**src/rtl/step_pkg.sv**
```systemverilog
// Shared types and constants for the seven-segment scroller.
// Active-low display encodings: a blank digit drives all ones.
package step_pkg;

    typedef enum logic [1:0] {
        IDLE,
        SHOW,
        GAP
    } state_t;

    localparam logic [3:0] SSEG_BLANK_NUM_N = 4'hF;
    localparam logic       SSEG_OFF_N       = 1'b1;

endpackage

```
**src/rtl/dwell_timer.sv**
```systemverilog
// Saturating cycle counter: last is high while the count sits at LIMIT-1.
// Latency: clr takes effect at the next edge. No handshake; en only gates counting.
// pre flags LIMIT-2 so a caller can register an event that lines up with last.
module dwell_timer #(
    parameter int LIMIT = 1,
    parameter int W     = 1
) (
    input  logic clk,
    input  logic rst_n,
    input  logic clr,
    input  logic en,
    output logic last,
    output logic pre
);

    logic [W-1:0] cnt;

    always_ff @(posedge clk) begin
        if (!rst_n || clr) begin
            cnt <= '0;
        end else if (en && !last) begin
            cnt <= cnt + W'(1);
        end
    end

    assign last = (cnt == W'(LIMIT - 1));
    assign pre  = (LIMIT >= 2) && (cnt == W'(LIMIT - 2));

endmodule

```
**src/rtl/sseg_scroller.sv**
```systemverilog
// Scrolls a hex word across two active-low 7-seg digits, MS nibble first, then a blank gap.
// Latency: first window visible the cycle after the accepting edge; all outputs registered.
// Backpressure: ready_o only in IDLE (plus GAP when SSEG_SCROLL_LOOP_EN is defined, which repeats passes).
module sseg_scroller
    import step_pkg::*;
#(
    parameter int DIGITS = 8,
    parameter int DWELL  = 12_000_000,
    parameter int GAP    = 3_000_000
) (
    input  logic                clk,
    input  logic                rst_n,
    input  logic [4*DIGITS-1:0] word_i,
    input  logic                valid_i,
    output logic                ready_o,
    output logic                busy_o,
    output logic                done_o,
    output logic [1:0][3:0]     disp_num_n,
    output logic [1:0]          disp_en_n,
    output logic [1:0]          disp_dp_n
);

    localparam int CW = $clog2(((DWELL > GAP) ? DWELL : GAP) + 1);
    localparam int PW = (DIGITS > 2) ? $clog2(DIGITS - 1) : 1;
    localparam logic [PW-1:0] P_LAST = PW'(DIGITS - 2);
`ifdef SSEG_SCROLL_LOOP_EN
    localparam bit GAP_READY = 1'b1;
`else
    localparam bit GAP_READY = 1'b0;
`endif

    state_t              state;
    logic [4*DIGITS-1:0] word_r;
    logic [PW-1:0]       p;
    logic                dwell_last, dwell_pre_unused;
    logic                gap_last, gap_pre;
    logic                take, restart, start;
    logic [4*DIGITS-1:0] start_word;

    // Inverted digit pair for window idx: left = nibble DIGITS-1-idx.
    function automatic logic [7:0] win_n(input logic [4*DIGITS-1:0] w, input logic [PW-1:0] idx);
        logic [4*DIGITS-1:0] s;
        s = w >> (4 * (DIGITS - 2 - int'(idx)));
        return ~s[7:0];
    endfunction

    assign take = valid_i && ready_o;
`ifdef SSEG_SCROLL_LOOP_EN
    assign restart = (state == step_pkg::GAP) && gap_last && !take;
`else
    assign restart = 1'b0;
`endif
    assign start      = take || restart;
    assign start_word = take ? word_i : word_r;

    dwell_timer #(.LIMIT(DWELL), .W(CW)) u_dwell (
        .clk   (clk),
        .rst_n (rst_n),
        .clr   ((state != SHOW) || dwell_last),
        .en    (state == SHOW),
        .last  (dwell_last),
        .pre   (dwell_pre_unused)
    );

    dwell_timer #(.LIMIT(GAP), .W(CW)) u_gap (
        .clk   (clk),
        .rst_n (rst_n),
        .clr   ((state != step_pkg::GAP) || gap_last),
        .en    (state == step_pkg::GAP),
        .last  (gap_last),
        .pre   (gap_pre)
    );

    always_ff @(posedge clk) begin
        if (!rst_n) begin
            state      <= IDLE;
            word_r     <= '0;
            p          <= '0;
            ready_o    <= 1'b1;
            busy_o     <= 1'b0;
            done_o     <= 1'b0;
            disp_num_n <= {2{SSEG_BLANK_NUM_N}};
            disp_en_n  <= {2{SSEG_OFF_N}};
            disp_dp_n  <= {2{SSEG_OFF_N}};
        end else if (start) begin
            state      <= SHOW;
            word_r     <= start_word;
            p          <= '0;
            ready_o    <= 1'b0;
            busy_o     <= 1'b1;
            done_o     <= 1'b0;
            disp_num_n <= win_n(start_word, '0);
            disp_en_n  <= 2'b00;
            disp_dp_n  <= {1'b0, SSEG_OFF_N};
        end else begin
            case (state)
                SHOW: begin
                    if (dwell_last) begin
                        if (p != P_LAST) begin
                            p          <= p + PW'(1);
                            disp_num_n <= win_n(word_r, p + PW'(1));
                            disp_dp_n  <= {2{SSEG_OFF_N}};
                        end else begin
                            state      <= step_pkg::GAP;
                            ready_o    <= GAP_READY;
                            done_o     <= (GAP == 1);
                            disp_num_n <= {2{SSEG_BLANK_NUM_N}};
                            disp_en_n  <= {2{SSEG_OFF_N}};
                            disp_dp_n  <= {2{SSEG_OFF_N}};
                        end
                    end
                end
                step_pkg::GAP: begin
                    // done_o is registered, so it is raised one cycle ahead of gap_last.
                    if (gap_last) begin
                        state   <= IDLE;
                        ready_o <= 1'b1;
                        busy_o  <= 1'b0;
                        done_o  <= 1'b0;
                    end else begin
                        done_o  <= gap_pre;
                    end
                end
                default: begin
                end
            endcase
        end
    end

endmodule

```
**config.mk**
```make
export PLATFORM = asap7
export DESIGN_NAME = sseg_scroller
export DESIGN_NICKNAME = d
export VERILOG_FILES = /design/src/rtl/step_pkg.sv /design/src/rtl/dwell_timer.sv /design/src/rtl/sseg_scroller.sv
export SDC_FILE = /design/constraint.sdc
export NUM_CORES = 1
export LEC_CHECK = 0
export ABC_CLOCK_PERIOD_IN_PS = 320
export BUFFER_PORTS_ARGS = -buffer_cell BUFx4_ASAP7_75t_R
export CAP_MARGIN = 15
export CORE_UTILIZATION = 50
export CORNER = TC
export DETAILED_ROUTE_END_ITERATION = 7
export GPL_TIMING_DRIVEN = 0
export PLACE_DENSITY = 0.83
export SLEW_MARGIN = 25
export SYNTH_ARGS = -nofsm -noshare
export SYNTH_HDL_FRONTEND = slang
export SYNTH_SLANG_ARGS = --single-unit
```
**constraint.sdc**
```tcl
# times in ps, capacitances in fF
create_clock -name clk -period 320 [get_ports clk]
set_input_delay 0 -clock clk [delete_from_list [all_inputs] [get_ports clk]]
set_output_delay 0 -clock clk [all_outputs]
set_load 5 [all_outputs]
```
**asap7_excerpts/config.mk**
```make
# Some lines of asap7/config.mk
# The design's config.mk overrides what is set with ?=.
export DONT_USE_CELLS          = *x1p*_ASAP7* *xp*_ASAP7*
export DONT_USE_CELLS          += SDF* ICG*
export IO_PLACER_H             ?= M4
export IO_PLACER_V             ?= M5
export PLACE_DENSITY ?= 0.60
export MIN_ROUTING_LAYER       ?= M2
export MIN_CLK_ROUTING_LAYER   ?= M4
export MAX_ROUTING_LAYER       ?= M7
```
**asap7_excerpts/tech.lef**
```lef
# Some lines of asap7/lef/asap7_tech_1x_201209.lef
LAYER M1
  TYPE ROUTING ;
  DIRECTION VERTICAL ;
  PITCH 0.036 ;
  WIDTH 0.018 ;
END M1
LAYER M2
  TYPE ROUTING ;
  DIRECTION HORIZONTAL ;
  WIDTH 0.018 ;
  PITCH 0.045 0.036 ;
END M2
LAYER M3
  TYPE ROUTING ;
  DIRECTION VERTICAL ;
  PITCH 0.036 ;
  WIDTH 0.018 ;
END M3
LAYER M4
  TYPE ROUTING ;
  DIRECTION HORIZONTAL ;
  PITCH 0.048 ;
  WIDTH 0.024 ;
END M4
LAYER M5
  TYPE ROUTING ;
  DIRECTION VERTICAL ;
  PITCH 0.048 ;
  WIDTH 0.024 ;
END M5
LAYER M6
  TYPE ROUTING ;
  DIRECTION HORIZONTAL ;
  PITCH 0.064 ;
  WIDTH 0.032 ;
END M6
LAYER M7
  TYPE ROUTING ;
  DIRECTION VERTICAL ;
  PITCH 0.064 ;
  WIDTH 0.032 ;
  TYPE ROUTING ;
  DIRECTION VERTICAL ;
END M7
# Some lines of asap7/lef/asap7sc7p5t_28_R_1x_220121a.lef
SITE asap7sc7p5t
  CLASS CORE ;
  SIZE 0.054 BY 0.270 ;
END asap7sc7p5t
```
**asap7_excerpts/setRC.tcl**
```tcl
# Some lines of asap7/setRC.tcl
# kohm/um and fF/um, for estimates until the routed wires are extracted.
set_layer_rc -layer M2 -resistance 4.62311E-02 -capacitance 1.84542E-01
set_layer_rc -layer M3 -resistance 3.63251E-02 -capacitance 1.53955E-01
set_layer_rc -layer M4 -resistance 2.03083E-02 -capacitance 1.89434E-01
set_layer_rc -layer M5 -resistance 1.93005E-02 -capacitance 1.71593E-01
set_layer_rc -layer M6 -resistance 1.18619E-02 -capacitance 1.76146E-01
set_layer_rc -layer M7 -resistance 1.25311E-02 -capacitance 1.47030E-01
set_wire_rc -signal -resistance 3.23151E-02 -capacitance 1.73323E-01
set_wire_rc -clock -resistance 5.13971E-02 -capacitance 1.44549E-01
```
**asap7_excerpts/cells.lib**
```liberty
/* An excerpt, not the whole library; the values are those that the flow read. Cells: for some kinds
   of gate, the type with the most total area after synthesis of run 1. Some cells of the worst
   setup path after synthesis of run 1 are included. Delay tables are given for some arcs of that
   path, cut to the rows and columns near its slews and loads. Units and nominal conditions, the
   same in each file, are given once. Everything else is left out. */
/* asap7/lib/NLDM/asap7sc7p5t_INVBUF_RVT_TT_nldm_220122.lib.gz */
library (asap7sc7p5t_INVBUF_RVT_TT_nldm_211120) {
  delay_model : table_lookup;
  capacitive_load_unit (1,ff);
  leakage_power_unit : "1pW";
  time_unit : "1ps";
  voltage_unit : "1V";
  input_threshold_pct_fall : 50;
  input_threshold_pct_rise : 50;
  nom_temperature : 25;
  nom_voltage : 0.7;
  output_threshold_pct_fall : 50;
  output_threshold_pct_rise : 50;
  slew_lower_threshold_pct_fall : 10;
  slew_lower_threshold_pct_rise : 10;
  slew_upper_threshold_pct_fall : 90;
  slew_upper_threshold_pct_rise : 90;
  operating_conditions (PVT_0P7V_25C) {
    process : 1;
    temperature : 25;
    voltage : 0.7;
  }
  lu_table_template (delay_template_7x7_x1) {
    variable_1 : input_net_transition;
    variable_2 : total_output_net_capacitance;
  }
  cell (BUFx3_ASAP7_75t_R) {
    area : 0.08748;
    pin (Y) {
      direction : output;
      function : "A";
      max_capacitance : 92.16;
      timing () {
        related_pin : "A";
        timing_sense : positive_unate;
        timing_type : combinational;
        cell_fall (delay_template_7x7_x1) {
          index_1 ("10, 20");
          index_2 ("1.44, 2.88, 5.76");
          values ( \
            "18.3329, 20.5664, 24.3236", \
            "22.0225, 24.2364, 27.9728" \
          );
        }
      }
    }
    pin (A) {
      direction : input;
      capacitance : 0.62959;
    }
  }
}
/* asap7/lib/NLDM/asap7sc7p5t_OA_RVT_TT_nldm_211120.lib.gz */
library (asap7sc7p5t_OA_RVT_TT_nldm_211120) {
  cell (OA211x2_ASAP7_75t_R) {
    area : 0.11664;
    leakage_power () {
      value : 158.446;
    }
    pin (Y) {
      direction : output;
      function : "(A1 * B * C) + (A2 * B * C)";
      max_capacitance : 92.16;
    }
    pin (A1) {
      direction : input;
      capacitance : 0.488092;
    }
    pin (A2) {
      direction : input;
      capacitance : 0.516908;
    }
    pin (B) {
      direction : input;
      capacitance : 0.393812;
    }
    pin (C) {
      direction : input;
      capacitance : 0.404454;
    }
  }
}
/* asap7/lib/NLDM/asap7sc7p5t_SEQ_RVT_TT_nldm_220123.lib */
library (asap7sc7p5t_SEQ_RVT_TT_nldm_220123) {
  lu_table_template (delay_template_7x7) {
    variable_1 : input_net_transition;
    variable_2 : total_output_net_capacitance;
  }
  cell (DFFHQNx1_ASAP7_75t_R) {
    area : 0.2916;
    leakage_power () {
      value : 229.737;
    }
    pin (QN) {
      direction : output;
      function : "IQN";
      max_capacitance : 46.08;
      timing () {
        related_pin : "CLK";
        timing_sense : non_unate;
        timing_type : rising_edge;
        cell_fall (delay_template_7x7) {
          index_1 ("5, 10");
          index_2 ("2.88, 5.76");
          values ( \
            "58.9449, 71.3712", \
            "60.6831, 73.1098" \
          );
        }
      }
    }
    pin (CLK) {
      direction : input;
      capacitance : 0.474736;
    }
    pin (D) {
      direction : input;
      capacitance : 0.558822;
    }
    ff (IQN,IQNN) {
      clocked_on : "CLK";
      next_state : "!D";
    }
  }
}
/* asap7/lib/NLDM/asap7sc7p5t_SIMPLE_RVT_TT_nldm_211120.lib.gz */
library (asap7sc7p5t_SIMPLE_RVT_TT_nldm_211120) {
  lu_table_template (delay_template_7x7_x1) {
    variable_1 : input_net_transition;
    variable_2 : total_output_net_capacitance;
  }
  cell (AND2x4_ASAP7_75t_R) {
    area : 0.1458;
    pin (Y) {
      direction : output;
      function : "(A * B)";
      max_capacitance : 184.32;
      timing () {
        related_pin : "B";
        timing_sense : positive_unate;
        timing_type : combinational;
        cell_rise (delay_template_7x7_x1) {
          index_1 ("10, 20, 40");
          index_2 ("2.88, 5.76");
          values ( \
            "20.1789, 23.7591", \
            "23.3771, 26.9482", \
            "28.2726, 31.9331" \
          );
        }
      }
    }
    pin (A) {
      direction : input;
      capacitance : 1.02282;
    }
    pin (B) {
      direction : input;
      capacitance : 0.986417;
    }
  }
  cell (AND3x1_ASAP7_75t_R) {
    area : 0.08748;
    leakage_power () {
      value : 100.76;
    }
    pin (Y) {
      direction : output;
      function : "(A * B * C)";
      max_capacitance : 46.08;
    }
    pin (A) {
      direction : input;
      capacitance : 0.589755;
    }
    pin (B) {
      direction : input;
      capacitance : 0.553015;
    }
    pin (C) {
      direction : input;
      capacitance : 0.55229;
    }
  }
  cell (NAND2x1_ASAP7_75t_R) {
    area : 0.08748;
    leakage_power () {
      value : 91.2355;
    }
    pin (Y) {
      direction : output;
      function : "(!A) + (!B)";
      max_capacitance : 46.08;
    }
    pin (A) {
      direction : input;
      capacitance : 0.990183;
    }
    pin (B) {
      direction : input;
      capacitance : 0.990331;
    }
  }
  cell (OR4x1_ASAP7_75t_R) {
    area : 0.10206;
    pin (Y) {
      direction : output;
      function : "(A) + (B) + (C) + (D)";
      max_capacitance : 46.08;
      timing () {
        related_pin : "D";
        timing_sense : positive_unate;
        timing_type : combinational;
        cell_fall (delay_template_7x7_x1) {
          index_1 ("10, 20");
          index_2 ("0.72, 1.44, 2.88");
          values ( \
            "37.6846, 41.7428, 48.3407", \
            "39.549, 43.6281, 50.2253" \
          );
        }
      }
    }
    pin (A) {
      direction : input;
      capacitance : 0.596175;
    }
    pin (B) {
      direction : input;
      capacitance : 0.551855;
    }
    pin (C) {
      direction : input;
      capacitance : 0.547777;
    }
    pin (D) {
      direction : input;
      capacitance : 0.567232;
    }
  }
}
```
* After elaboration in Yosys (flattened, before gate mapping)
Cells that the tools add are included.
** Word-level totals
- Register bits after elaboration :: 99
- Bits of input ports :: 35
- Output and inout bits :: 15
- Logic and storage cells :: 88
** Cells by class
- $add $sub $neg :: 4
- Eq/ne operators :: 15
- Shift-type cells :: 1
- Mux-type cells :: 27
- Bitwise operators :: 3
- Reduce and logical (&&, ||, !) cells :: 24
** Operator list (count)
- 24-bit by 1-bit adder with 24-bit output (second input constant) :: 2
- 24-bit by 22-bit == test with 1-bit output (second input constant) :: 2
- 32-bit 2-to-1 mux :: 1
- 8-bit 2-to-1 mux :: 4
- 32-bit by 32-bit >> shifter with 8-bit output :: 1
- 24-bit == test (second input constant) :: 1
- 2-bit 2-to-1 mux :: 10
- 8-bit inverter :: 2
- 3-bit != test (second input constant) :: 4
- 2-bit != test (second input constant) :: 5
- 2-bit nonzero test :: 5
- 1-bit 2-to-1 mux :: 9
- 3-bit AND reduction :: 3
- 4-bit AND reduction :: 2
- 1-bit logical OR :: 4
- 1-bit one-hot mux with 2 select lines :: 2
- 2-bit one-hot mux with 2 select lines :: 1
- 2-bit AND reduction :: 2
- 3-bit by 3-bit subtractor with 4-bit output (first input constant) :: 1
- 3-bit by 1-bit adder with 3-bit output (second input constant) :: 1
- 1-bit logical AND :: 3
- 1-bit logical NOT :: 3
- 3-bit nonzero test :: 1
- 2-bit by 1-bit == test with 1-bit output (second input constant) :: 1
- other kinds (4) :: 4

* Longest topological paths before layout
Gate-level depths: netlist of run 1.
- Depth in word-level cells :: 8
- Gate-level depth with buffers :: 8
- Mapped depth without buffers :: 6

* Modules after synthesis
Synthesis of run 1 repeated with hierarchy kept, for this count alone.
** Unflattened totals
- Cell total of the unflattened synthesis :: 607
- Area, all modules :: 76.239 um2
** By module, submodules not included
- sseg_scroller :: instances 1, cells an instance 320, area each 39.162 um2, seq. area each 14.580 um2
- dwell_timer (u_dwell) :: instances 1, cells an instance 153, area each 19.246 um2, seq. area each 6.998 um2
- dwell_timer (u_gap) :: instances 1, cells an instance 134, area each 17.831 um2, seq. area each 6.998 um2

* Worst setup path before layout of run 1
Ideal clock, no wire load.
- Path kind :: reg-to-reg
- Start :: register u_gap.cnt[1]
- End :: register u_gap.cnt[23]
- Library setup time :: 15.0 ps
- Arrival :: 351.1 ps
- Data required time :: 305.0 ps
- Setup slack :: -46.1 ps
- Cell stages (with the launch flop) :: 8
- Path buffers :: 1
- Clock period less this slack :: 366.1 ps
- Cells stage by stage :: DFFHQNx1 > OR5x1 > OR5x1 > OR5x1 > BUFx3 > OR4x1 > XOR2x2 > AND2x4
** Between the ends
- Longest elaborated chain between the ends :: 3
- Elaborated cells on any way between the ends :: 6
- Those cells by class :: add/sub: 1; eq/ne: 1; reduce/logical: 4
** RTL lines
- start: declaration :: line dwell_timer.sv:16 : logic [W-1:0] cnt;
- start signal: assignment :: line dwell_timer.sv:22 : cnt <= cnt + W'(1);
- branches (longest 3 deep; another with 24-bit by 1-bit adder with 24-bit output)
Parallel ways; which one is timed is not known.
A chain may end at the register's enable or synchronous reset.

* Worst setup path after layout of run 1
- Start :: register u_dwell.cnt[3]
- End :: register u_dwell.cnt[22]
** Between the ends
- Longest elaborated chain between the ends :: 3
- Elaborated cells on any way between the ends :: 6
- Those cells by class :: add/sub: 1; eq/ne: 1; reduce/logical: 4
** RTL lines (line)
- start: declaration :: dwell_timer.sv:16
- start signal: assignment :: dwell_timer.sv:22
- branches (longest 3 deep; another with 24-bit by 1-bit adder with 24-bit output)
Parallel ways; which one is timed is not known.

* Use of the excerpt's cells after synthesis of run 1
** Cells by type
- DFFHQNx1 :: count 98, area 28.577 um2
- NAND2x1 :: count 66, area 5.774 um2
- OA211x2 :: count 39, area 4.549 um2
- AND3x1 :: count 44, area 3.849 um2
- OR4x1 :: count 10, area 1.021 um2
- AND2x4 :: count 2, area 0.292 um2
- BUFx3 :: count 2, area 0.175 um2
- other types (22) :: count 263, area 23.853 um2
- total :: count 524, area 68.089 um2

* Worst setup path after synthesis of run 1, arc by arc
Ideal clock, no wire load.
** Launch
- Path kind :: reg-to-reg
- Clock arrival at the launching flip-flop :: 0.0 ps
** Arc by arc
- DFFHQNx1 :: pins CLK to QN, edges rise to fall, input slew 0.0 ps, load capacitance 3.13 fF, arc delay 58.3 ps
- OR5x1 :: pins B to Y, edges fall to fall, input slew 36.5 ps, load capacitance 3.12 fF, arc delay 59.8 ps
- OR5x1 :: pins C to Y, edges fall to fall, input slew 33.2 ps, load capacitance 3.66 fF, arc delay 63.7 ps
- OR5x1 :: pins E to Y, edges fall to fall, input slew 36.7 ps, load capacitance 0.63 fF, arc delay 50.5 ps
- BUFx3 :: pins A to Y, edges fall to fall, input slew 15.6 ps, load capacitance 5.24 fF, arc delay 25.7 ps
- OR4x1 :: pins D to Y, edges fall to fall, input slew 16.4 ps, load capacitance 0.96 fF, arc delay 40.3 ps
- XOR2x2 :: pins B to Y, edges fall to rise, input slew 16.2 ps, load capacitance 0.99 fF, arc delay 35.2 ps
- AND2x4 :: pins B to Y, edges rise to rise, input slew 10.8 ps, load capacitance 0.56 fF, arc delay 17.6 ps
** End of the path
- Arrival :: 351.1 ps
- Data required time :: 305.0 ps
- Setup slack :: -46.1 ps

==> results of run 1 <==
## metrics by stage
step / hold slack, ps / area [µm²] / TNS [ps] / worst slack (ps) / utilization [%]
2_1_floorplan: 9.155 / 68.15 / -218.6 / -43.06 / -
3_3_place_gp: 35.89 / 75.50 / -538.7 / -55.98 / 57.34
3_5_place_dp: 35.92 / 75.50 / -698.5 / -57.92 / 57.34
4_1_cts: 0.2227 / 85.64 / -210.8 / -23.06 / 65.05
5_1_grt: -0.3608 / 87.58 / -392.4 / -30.36 / 66.52
6_report: 1.297 / 87.58 / -214.1 / -24.38 / 66.52
## timing repair
| action | in CTS | in global routing |
|---|---|---|
| endpoints found under the hold margin | 56 | 10 |
| gates resized for setup | 7 | 6 |
| pin swaps | 14 | 12 |
| setup buffers | 32 | 12 |
| endpoints found under the setup margin | 33 | 45 |
| hold buffers | 71 | 10 |
## layout make-up
type | instances | area share, %
multi-input combinational | 349 | 40.35
sequential | 98 | 32.63
timing repair buffer | 173 | 16.93
tap | 84 | 2.797
buffer | 31 | 2.780
inverter | 45 | 2.264
clock buffer | 13 | 1.948
clock inverter | 3 | 0.2497
tie | 1 | 0.04994
## tightest hold or removal path, delay by kind of cell
| kind | cells | cell delay, ps |
|---|---|---|
| compound gates | 1 | 30 |
| buf+inv | 3 | 56 |
## layer usage
layer / vias up / track usage (%) / routed length [µm]
M5: 2 / 2.410 / 44
M4: 47 / 3.069 / 154
M6: 0 / 0 / 0
M3: 365 / 22.57 / 799
M2: 2980 / 21.07 / 517
M7: - / 0 / 0
M1: 2212 / - / -
## power breakdown
part	internal (mW)	switching, mW
Combinational	0.0642	0.0507
Sequential	0.377	0.0115
Clock	0.105	0.121
## cells by family after synthesis
kind of cell,after synthesis
XOR/XNOR,11
other,1
flip-flops,98
buffers and inverters,76
AND/OR/NAND/NOR,213
AO/OA/AOI/OAI,125
## sequential cells by signal, summed over array words and instances (netlist names)
signal,count
done_o,1
disp_num_n,8
disp_dp_n,1
word_r,32
ready_o,1
state,2
busy_o,1
p,3
u_gap.cnt,24
u_dwell.cnt,24
disp_en_n,1
## final timing paths
| check | endpoint | slack (ps) | depth (start not counted) |
|---|---|---|---|
| worst max register to register | u_dwell.cnt[22] | -24 | 7 |
| worst min register to register | word_r[30] | 53 | 1 |
| worst min-delay path | word_r[7] | 1 | 4 |
| worst max-delay path | u_dwell.cnt[22] | -24 | 7 |
## cells in the mapped netlist (4+ instances only)
library cell / number / share of area (%)
NOR2x1: 6 / 0.77
AOI21x1: 11 / 1.9
OAI21x1: 16 / 2.7
OA21x2: 8 / 1.2
AND3x1: 44 / 5.7
AO32x1: 4 / 0.69
OR4x1: 10 / 1.5
OR3x1: 29 / 3.7
AND2x2: 17 / 2.2
XOR2x2: 10 / 2.4
OR5x1: 11 / 1.9
AO21x1: 32 / 4.1
BUFx2: 29 / 3.1
AO221x1: 10 / 2.1
OA211x2: 39 / 6.7
INVx1: 45 / 2.9
NAND2x1: 66 / 8.5
AND4x1: 8 / 1.2
DFFHQNx1: 98 / 42
OR2x2: 18 / 2.3
==> flow_metrics.env, run 1 <==
export IMPL_status="finished with violations"
export IMPL_violations="negative setup slack"
export IMPL_finalPower_mw=0.7300
export IMPL_cp_top_family="simple AND/OR/NAND/NOR gates"
export IMPL_synth_flop_cell="DFFHQNx1"
export IMPL_crit_chain="OR5x1 > BUFx3 > OR4x1 > OR3x1 > OR5x1 > XOR2x2 > AND2x2"
export IMPL_slowest_delay_ps=62
export IMPL_drc=0
export IMPL_r2r_start="u_dwell.cnt[3]"
export IMPL_cp_start_kind="flip-flop"
export IMPL_dieArea_um2=186.8
export IMPL_die_w_um=13.67
export IMPL_clock_sinks=98
export IMPL_tritoncts="done"
export IMPL_numCtsBuffers=9
export IMPL_drive_gt1_share_pct=44.88
export IMPL_grt_pass1_vias=5313
export IMPL_crit_top_cell="OR5x1"
export IMPL_route_antenna_remaining_nets=0
export IMPL_crit_type="flip-flop to flip-flop"
export IMPL_synthSimpleGateAreaFrac_pct=28.48
export IMPL_synth_compound_area_share_pct=20.64
export IMPL_clkTransAtPathRegs_ps=30
export IMPL_grtUsageTotal_pct=10.17
export IMPL_grt_max_degree=16
export IMPL_rsz0062_at_grt="true"
export IMPL_syn_inst=524
export IMPL_fill_cells=569
export IMPL_period_minus_slack_ps=344.4
export IMPL_ys_types=29
export IMPL_min_path_type="input pin to flip-flop"
export IMPL_required_ps=375
export IMPL_slowest_stage="OR5x1"
export IMPL_finalCritPeriodShare_pct=107.6
export IMPL_cts_buffer_depth=2
export IMPL_endpoint_kind="flip-flop"
export IMPL_finalWirelength_mm=1.515
export IMPL_globalplace_congestion=0.5287
export IMPL_synthAdderAreaFrac_pct=0
export IMPL_port_buffers=48
export IMPL_syn2layout_area_growth_pct=28.63
export IMPL_cts_root_buf="BUFx4"
export IMPL_yosysSeqAreaShare_pct=41.97
export IMPL_grt_pass1_wl_mm=2.439
export IMPL_finalWorstSetupSlack_ps=-24.38
export IMPL_slew_violations=0
export IMPL_htree_levels=3
export IMPL_fp_row_count=42
export IMPL_clk_latency_ps=68
export IMPL_fp_coreArea_um2=131.7
export IMPL_clock_fmax_mhz=2904
export IMPL_nets=743
export IMPL_final_common_cell="BUFx2"
export IMPL_dpl_hpwl_um=990.7
export IMPL_crit_path_start="u_dwell.cnt[3]"
export IMPL_antennaDiodeCount=0
export IMPL_critPathMaxFanout=4
export IMPL_synth_nets=559
export IMPL_initial_core_util_pct=51.72
export IMPL_setup_violations=20
export IMPL_vias_per_cell=7.034
export IMPL_clock_skew_ps=5.486
export IMPL_syn_area_um2=68.09
export IMPL_yosys_area_share_xor_xnor_pct=2.591
export IMPL_die_h_um=13.67
export IMPL_place_inst=656
export IMPL_worst_pin_slew_ps=70.00
export IMPL_wire_per_inst_um=1.901
export IMPL_synth_avg_cell_area_um2=0.1299
export IMPL_drtPass1Iterations=4
export IMPL_yosys_register_bits=98
export IMPL_worst_ir_drop_vdd_v=0.004278
export IMPL_ys_warn_count=1
export IMPL_finalHoldViolations=0
export IMPL_async_flop_share_pct=0
export IMPL_synth_comb_area_leader="simple AND/OR/NAND/NOR gates"
export IMPL_ff_latch_area_um2=28.58
export IMPL_drt_iter0_drc=128
export IMPL_pin_count=50
export IMPL_final_cell_mix="110 x BUFx2, 98 x DFFHQNx1, 65 x NAND2x1"
export IMPL_gr_total_overflow=0
export IMPL_hp_start="word_i[7]"
export IMPL_vias=5606
export IMPL_p_leak_nw=84.92
export IMPL_critPathBufInv=1
export IMPL_fin_cells=797
export IMPL_slew_headroom_pct=78.12
export IMPL_arrival_ps=399
export IMPL_drv_cap=0
export IMPL_multi_input_area_um2=35.34
export IMPL_p_per_area_nw_per_um2=8335
No activity file was read; power rests on OpenSTA's default activity.
==> run 2: changes to the inputs <==
- TNS_END_PERCENT: unset -> 30
==> flow_metrics.env, run 2 (synthesis results as in run 1) <==
export IMPL_clock_sinks=98
export IMPL_finalPower_mw=0.7950
export IMPL_stdcell_area_um2=88.12
export IMPL_port_buffers=48
export IMPL_grt_pass1_wl_mm=2.369
export IMPL_finalCritPeriodShare_pct=107.8
export IMPL_drtPass1Iterations=4
export IMPL_die_h_um=13.67
export IMPL_required_ps=386
export IMPL_clkTransAtPathRegs_ps=31
export IMPL_fp_coreArea_um2=131.7
export IMPL_utilization_pct=66.93
export IMPL_pwr_share_seq_pct=48.9
export IMPL_pwr_share_comb_pct=14.8
export IMPL_worst_ir_drop_vdd_v=0.004788
export IMPL_route_antenna_remaining_nets=0
export IMPL_grtUsageTotal_pct=9.975
export IMPL_drive_gt1_share_pct=44.65
export IMPL_largestRegisters="word_r: 32 flops, u_dwell.cnt: 24 flops, u_gap.cnt: 24 flops"
export IMPL_cts_buffer_depth=2
export IMPL_vias=5675
export IMPL_slowest_delay_ps=62
export IMPL_dieArea_um2=186.8
export IMPL_p_per_area_nw_per_um2=9021
export IMPL_slew_headroom_pct=76.46
export IMPL_ff_latch_area_um2=28.58
export IMPL_routed_top_layer="M5"
export IMPL_rsz0062_at_grt="true"
export IMPL_cp_start_kind="flip-flop"
export IMPL_m3_length_um=825
export IMPL_wire_per_inst_um=2.014
export IMPL_rr_worst_depth=8
export IMPL_period_minus_slack_ps=344.9
export IMPL_final_cell_mix="113 x BUFx2, 98 x DFFHQNx1, 66 x NAND2x1"
export IMPL_m4_length_um=174
export IMPL_cts_root_buf="BUFx4"
export IMPL_hp_start="word_i[21]"
export IMPL_drt_iter0_drc=146
export IMPL_holdPathStages=4
export IMPL_multi_input_area_um2=35.34
export IMPL_syn2layout_area_growth_pct=29.42
export IMPL_largest_reg_flops=32
export IMPL_drv_cap=0
export IMPL_nets=740
export IMPL_crit_top_cell="OR5x1"
export IMPL_drc=0
export IMPL_antennaDiodeCount=0
export IMPL_finalHoldViolations=0
export IMPL_slew_violations=0
export IMPL_finalWorstSetupSlack_ps=-24.91
export IMPL_final_common_cell="BUFx2"
export IMPL_r2r_start="u_dwell.cnt[3]"
export IMPL_endpoint_kind="flip-flop"
export IMPL_fill_cells=594
export IMPL_globalplace_congestion=0.5395
export IMPL_fin_cells=794
export IMPL_violations="negative setup slack"
export IMPL_htree_levels=3
export IMPL_tritoncts="done"
export IMPL_vias_per_cell=7.147
export IMPL_crit_path_start="u_dwell.cnt[3]"
export IMPL_finalWirelength_mm=1.599
export IMPL_crit_type="flip-flop to flip-flop"
export IMPL_dpl_hpwl_mm=1.000
export IMPL_critPathMaxFanout=7
export IMPL_slowest_stage="DFFHQNx1"
export IMPL_status="finished with violations"
export IMPL_worst_hold_slack_ps=2.557
export IMPL_numCtsBuffers=9
export IMPL_tns_ps=-295.3
export IMPL_cp_top_family="simple AND/OR/NAND/NOR gates"
export IMPL_grt_pass1_vias=5132
export IMPL_wl_m2_um=531
export IMPL_initial_core_util_pct=51.72
export IMPL_place_worst_setup_slack_ps=-59.91
export IMPL_path_depth=8
export IMPL_p_switching_mw=0.1916
export IMPL_pin_count=50
export IMPL_power_internal_mw=0.6033
export IMPL_place_inst=656
export IMPL_p_sw_share_pct=24.10
export IMPL_setup_violations=28
export IMPL_fp_row_count=42
export IMPL_top_register="word_r"
export IMPL_worst_pin_slew_ps=75.33
export IMPL_critPathBufInv=3
export IMPL_min_path_type="input pin to flip-flop"
export IMPL_clock_skew_ps=5.592
export IMPL_p_clk_share_pct=36.2
export IMPL_die_w_um=13.67
export IMPL_arrival_ps=411
export IMPL_clk_latency_ps=69
export IMPL_placed_cell_area_um2=75.50
export IMPL_p_leak_nw=85.16
export IMPL_crit_chain="OR5x1 > BUFx3 > OR5x1 > OR5x1 > BUFx6f > AND2x4 > BUFx3 > AO221x1"
export IMPL_gr_total_overflow=0
export IMPL_clock_fmax_mhz=2899
export IMPL_grt_max_degree=17
==> run 2: routing by layer <==
metal	vias to the layer above	track usage [%]
M7	-	0
M6	0	0
M5	0	3.001
M4	84	3.047
M3	413	21.45
M2	2972	20.91
M1	2206	-
==> run 2: layout make-up <==
cell class,instances,area share [%]
buffer,31,2.945
inverter,45,2.250
tie,1,0.04964
clock inverter,3,0.2482
clock buffer,13,2.763
multi-input combinational,349,40.11
sequential,98,32.43
tap,84,2.780
timing repair buffer,170,16.43
==> run 2: final timing paths <==
check | to | slack [ps]
worst min register to register | word_r[28] | 52
worst min-delay path | word_r[21] | 3
worst max-delay path | disp_num_n[0] | -25
worst max register to register | disp_num_n[0] | -25
==> run 2: timing repair <==
action / 4_1_cts / 5_1_grt
endpoints found under the setup margin: 33 / 45
resized for setup: 8 / 10
cloned: 1 / 0
pin swaps: 9 / 20
hold buffers: 72 / 15
endpoints found under the hold margin: 56 / 15
setup buffers: 17 / 17
==> run 2: worst register-to-register path, stage by stage (launching register included) <==
cell and delay [ps]:
DFFHQNx1 62, OR5x1 52, BUFx3 26, OR5x1 42, OR5x1 57, BUFx6f 27
AND2x4 25, BUFx3 23, AO221x1 30
==> run 2: power groups by stage <==
| stage | clock network (mW) | registers, mW | logic [mW] |
|---|---|---|---|
| 5_1_grt | 0.300 | 0.389 | 0.122 |
| 4_1_cts | 0.288 | 0.389 | 0.111 |
| 2_1_floorplan | 0 | 0.402 | 0.0683 |
| 3_5_place_dp | 0 | 0.404 | 0.0949 |
| 6_report | 0.288 | 0.389 | 0.118 |
| 3_3_place_gp | 0 | 0.404 | 0.0938 |
==> run 3: changes to the inputs <==
- SKIP_CTS_REPAIR_TIMING: unset -> 1
==> flow_metrics.env, run 3 (synthesis results as in run 1) <==
export IMPL_status="finished with violations"
export IMPL_violations="negative setup slack"
export IMPL_drtPass1Iterations=4
export IMPL_critPathMaxFanout=6
export IMPL_finalWorstSetupSlack_ps=-42.79
export IMPL_placed_cell_area_um2=75.50
export IMPL_route_antenna_remaining_nets=0
export IMPL_pin_count=50
export IMPL_place_inst=656
export IMPL_rsz0062_at_grt="true"
export IMPL_top_register="word_r"
export IMPL_drt_iter0_drc=194
export IMPL_dieArea_um2=186.8
export IMPL_grtUsageTotal_pct=9.078
export IMPL_syn2layout_area_growth_pct=27.47
export IMPL_final_cell_mix="116 x BUFx2, 98 x DFFHQNx1, 66 x NAND2x1"
export IMPL_die_h_um=13.67
export IMPL_fp_row_count=42
export IMPL_stdcell_area_um2=86.79
export IMPL_pwr_share_seq_pct=48.9
export IMPL_largestRegisters="word_r: 32 flops, u_dwell.cnt: 24 flops, u_gap.cnt: 24 flops"
export IMPL_fill_cells=613
export IMPL_worst_hold_slack_ps=3.526
export IMPL_tritoncts="done"
export IMPL_worst_ir_drop_vdd_v=0.004399
export IMPL_multi_input_area_um2=35.28
export IMPL_clock_skew_ps=5.885
export IMPL_wl_m2_um=511
export IMPL_worst_pin_slew_ps=77.06
export IMPL_endpoint_kind="flip-flop"
export IMPL_globalplace_congestion=0.5395
export IMPL_min_path_type="input pin to flip-flop"
export IMPL_numCtsBuffers=9
export IMPL_arrival_ps=419
export IMPL_p_leak_nw=82.01
export IMPL_cts_buffer_depth=2
export IMPL_gr_total_overflow=0
export IMPL_utilization_pct=65.92
export IMPL_m3_length_um=780
export IMPL_slew_violations=0
export IMPL_p_clk_share_pct=36.2
export IMPL_cts_root_buf="BUFx4"
export IMPL_cp_start_kind="flip-flop"
export IMPL_fp_coreArea_um2=131.7
export IMPL_nets=729
export IMPL_p_switching_mw=0.1905
export IMPL_tns_ps=-575.7
export IMPL_slew_headroom_pct=75.92
export IMPL_antennaDiodeCount=0
export IMPL_port_buffers=48
export IMPL_finalCritPeriodShare_pct=113.4
export IMPL_largest_reg_flops=32
export IMPL_vias=5565
export IMPL_clk_latency_ps=68
export IMPL_clkTransAtPathRegs_ps=31
export IMPL_fin_cells=783
export IMPL_m4_length_um=155
export IMPL_drc=0
export IMPL_finalWirelength_mm=1.492
export IMPL_grt_pass1_wl_mm=2.160
export IMPL_grt_pass1_vias=4619
export IMPL_rrSetupSlack_ps=-43
export IMPL_place_worst_setup_slack_ps=-59.91
export IMPL_p_per_area_nw_per_um2=9161
export IMPL_drive_gt1_share_pct=43.63
export IMPL_period_minus_slack_ps=362.8
export IMPL_ff_latch_area_um2=28.58
export IMPL_p_sw_share_pct=23.96
export IMPL_crit_type="flip-flop to flip-flop"
export IMPL_setup_violations=25
export IMPL_final_common_cell="BUFx2"
export IMPL_die_w_um=13.67
export IMPL_initial_core_util_pct=51.72
export IMPL_vias_per_cell=7.107
export IMPL_clock_sinks=98
export IMPL_drv_cap=0
export IMPL_finalHoldViolations=0
export IMPL_required_ps=377
export IMPL_finalPower_mw=0.7951
export IMPL_pwr_share_comb_pct=14.9
export IMPL_grt_max_degree=17
export IMPL_wire_per_inst_um=1.905
export IMPL_clock_fmax_mhz=2756
export IMPL_dpl_hpwl_mm=1.000
export IMPL_power_internal_mw=0.6045
export IMPL_htree_levels=3
-- run 3: cell count changes in the layout (fill, tap and decap cells not counted), sizes merged --
cell and delta:
BUF -11
-- run 3: layout make-up --
cell class                 count  share of cell area [%]
multi-input combinational    349                   40.65
tap                           84                   2.822
clock buffer                  13                   2.805
clock inverter                 3                  0.2520
buffer                        31                   2.805
tie                            1                 0.05039
timing repair buffer         159                   15.40
inverter                      45                   2.285
sequential                    98                   32.92
-- run 3: layer usage --
layer  track usage [%]  part of all wire [%]  up-vias
M3               18.73                    52      384
M5               2.456                   2.9        0
M1                   -                     -     2184
M7                   0                     0        -
M2               19.95                    34     2943
M6                   0                     0        0
M4               3.047                    10       54
-- run 3: worst max-delay path, stage by stage (launching register included) --
cell,delay [ps]
DFFHQNx1,72
OR5x1,58
OR5x1,59
OR5x1,53
BUFx6f,21
OR4x1,34
XOR2x2,35
AND2x4,18
-- run 3: worst paths after layout --
path                                    from             to  depth (start not counted)
worst max-delay path            u_gap.cnt[0]  u_gap.cnt[23]                          7
worst min-delay path              word_i[31]  disp_num_n[7]                          5
worst max register to register  u_gap.cnt[0]  u_gap.cnt[23]                          7
worst min register to register    word_r[28]     word_r[28]                          1
-- run 3: power by group through the flow --
stage                     Combinational [mW]  Sequential (mW)  Clock, mW
final                                  0.119            0.389      0.287
after global routing                   0.123            0.389      0.301
after CTS                             0.0954            0.389      0.288
after detailed placement              0.0949            0.404          0
after global placement                0.0938            0.404          0
after floorplan                       0.0683            0.402          0
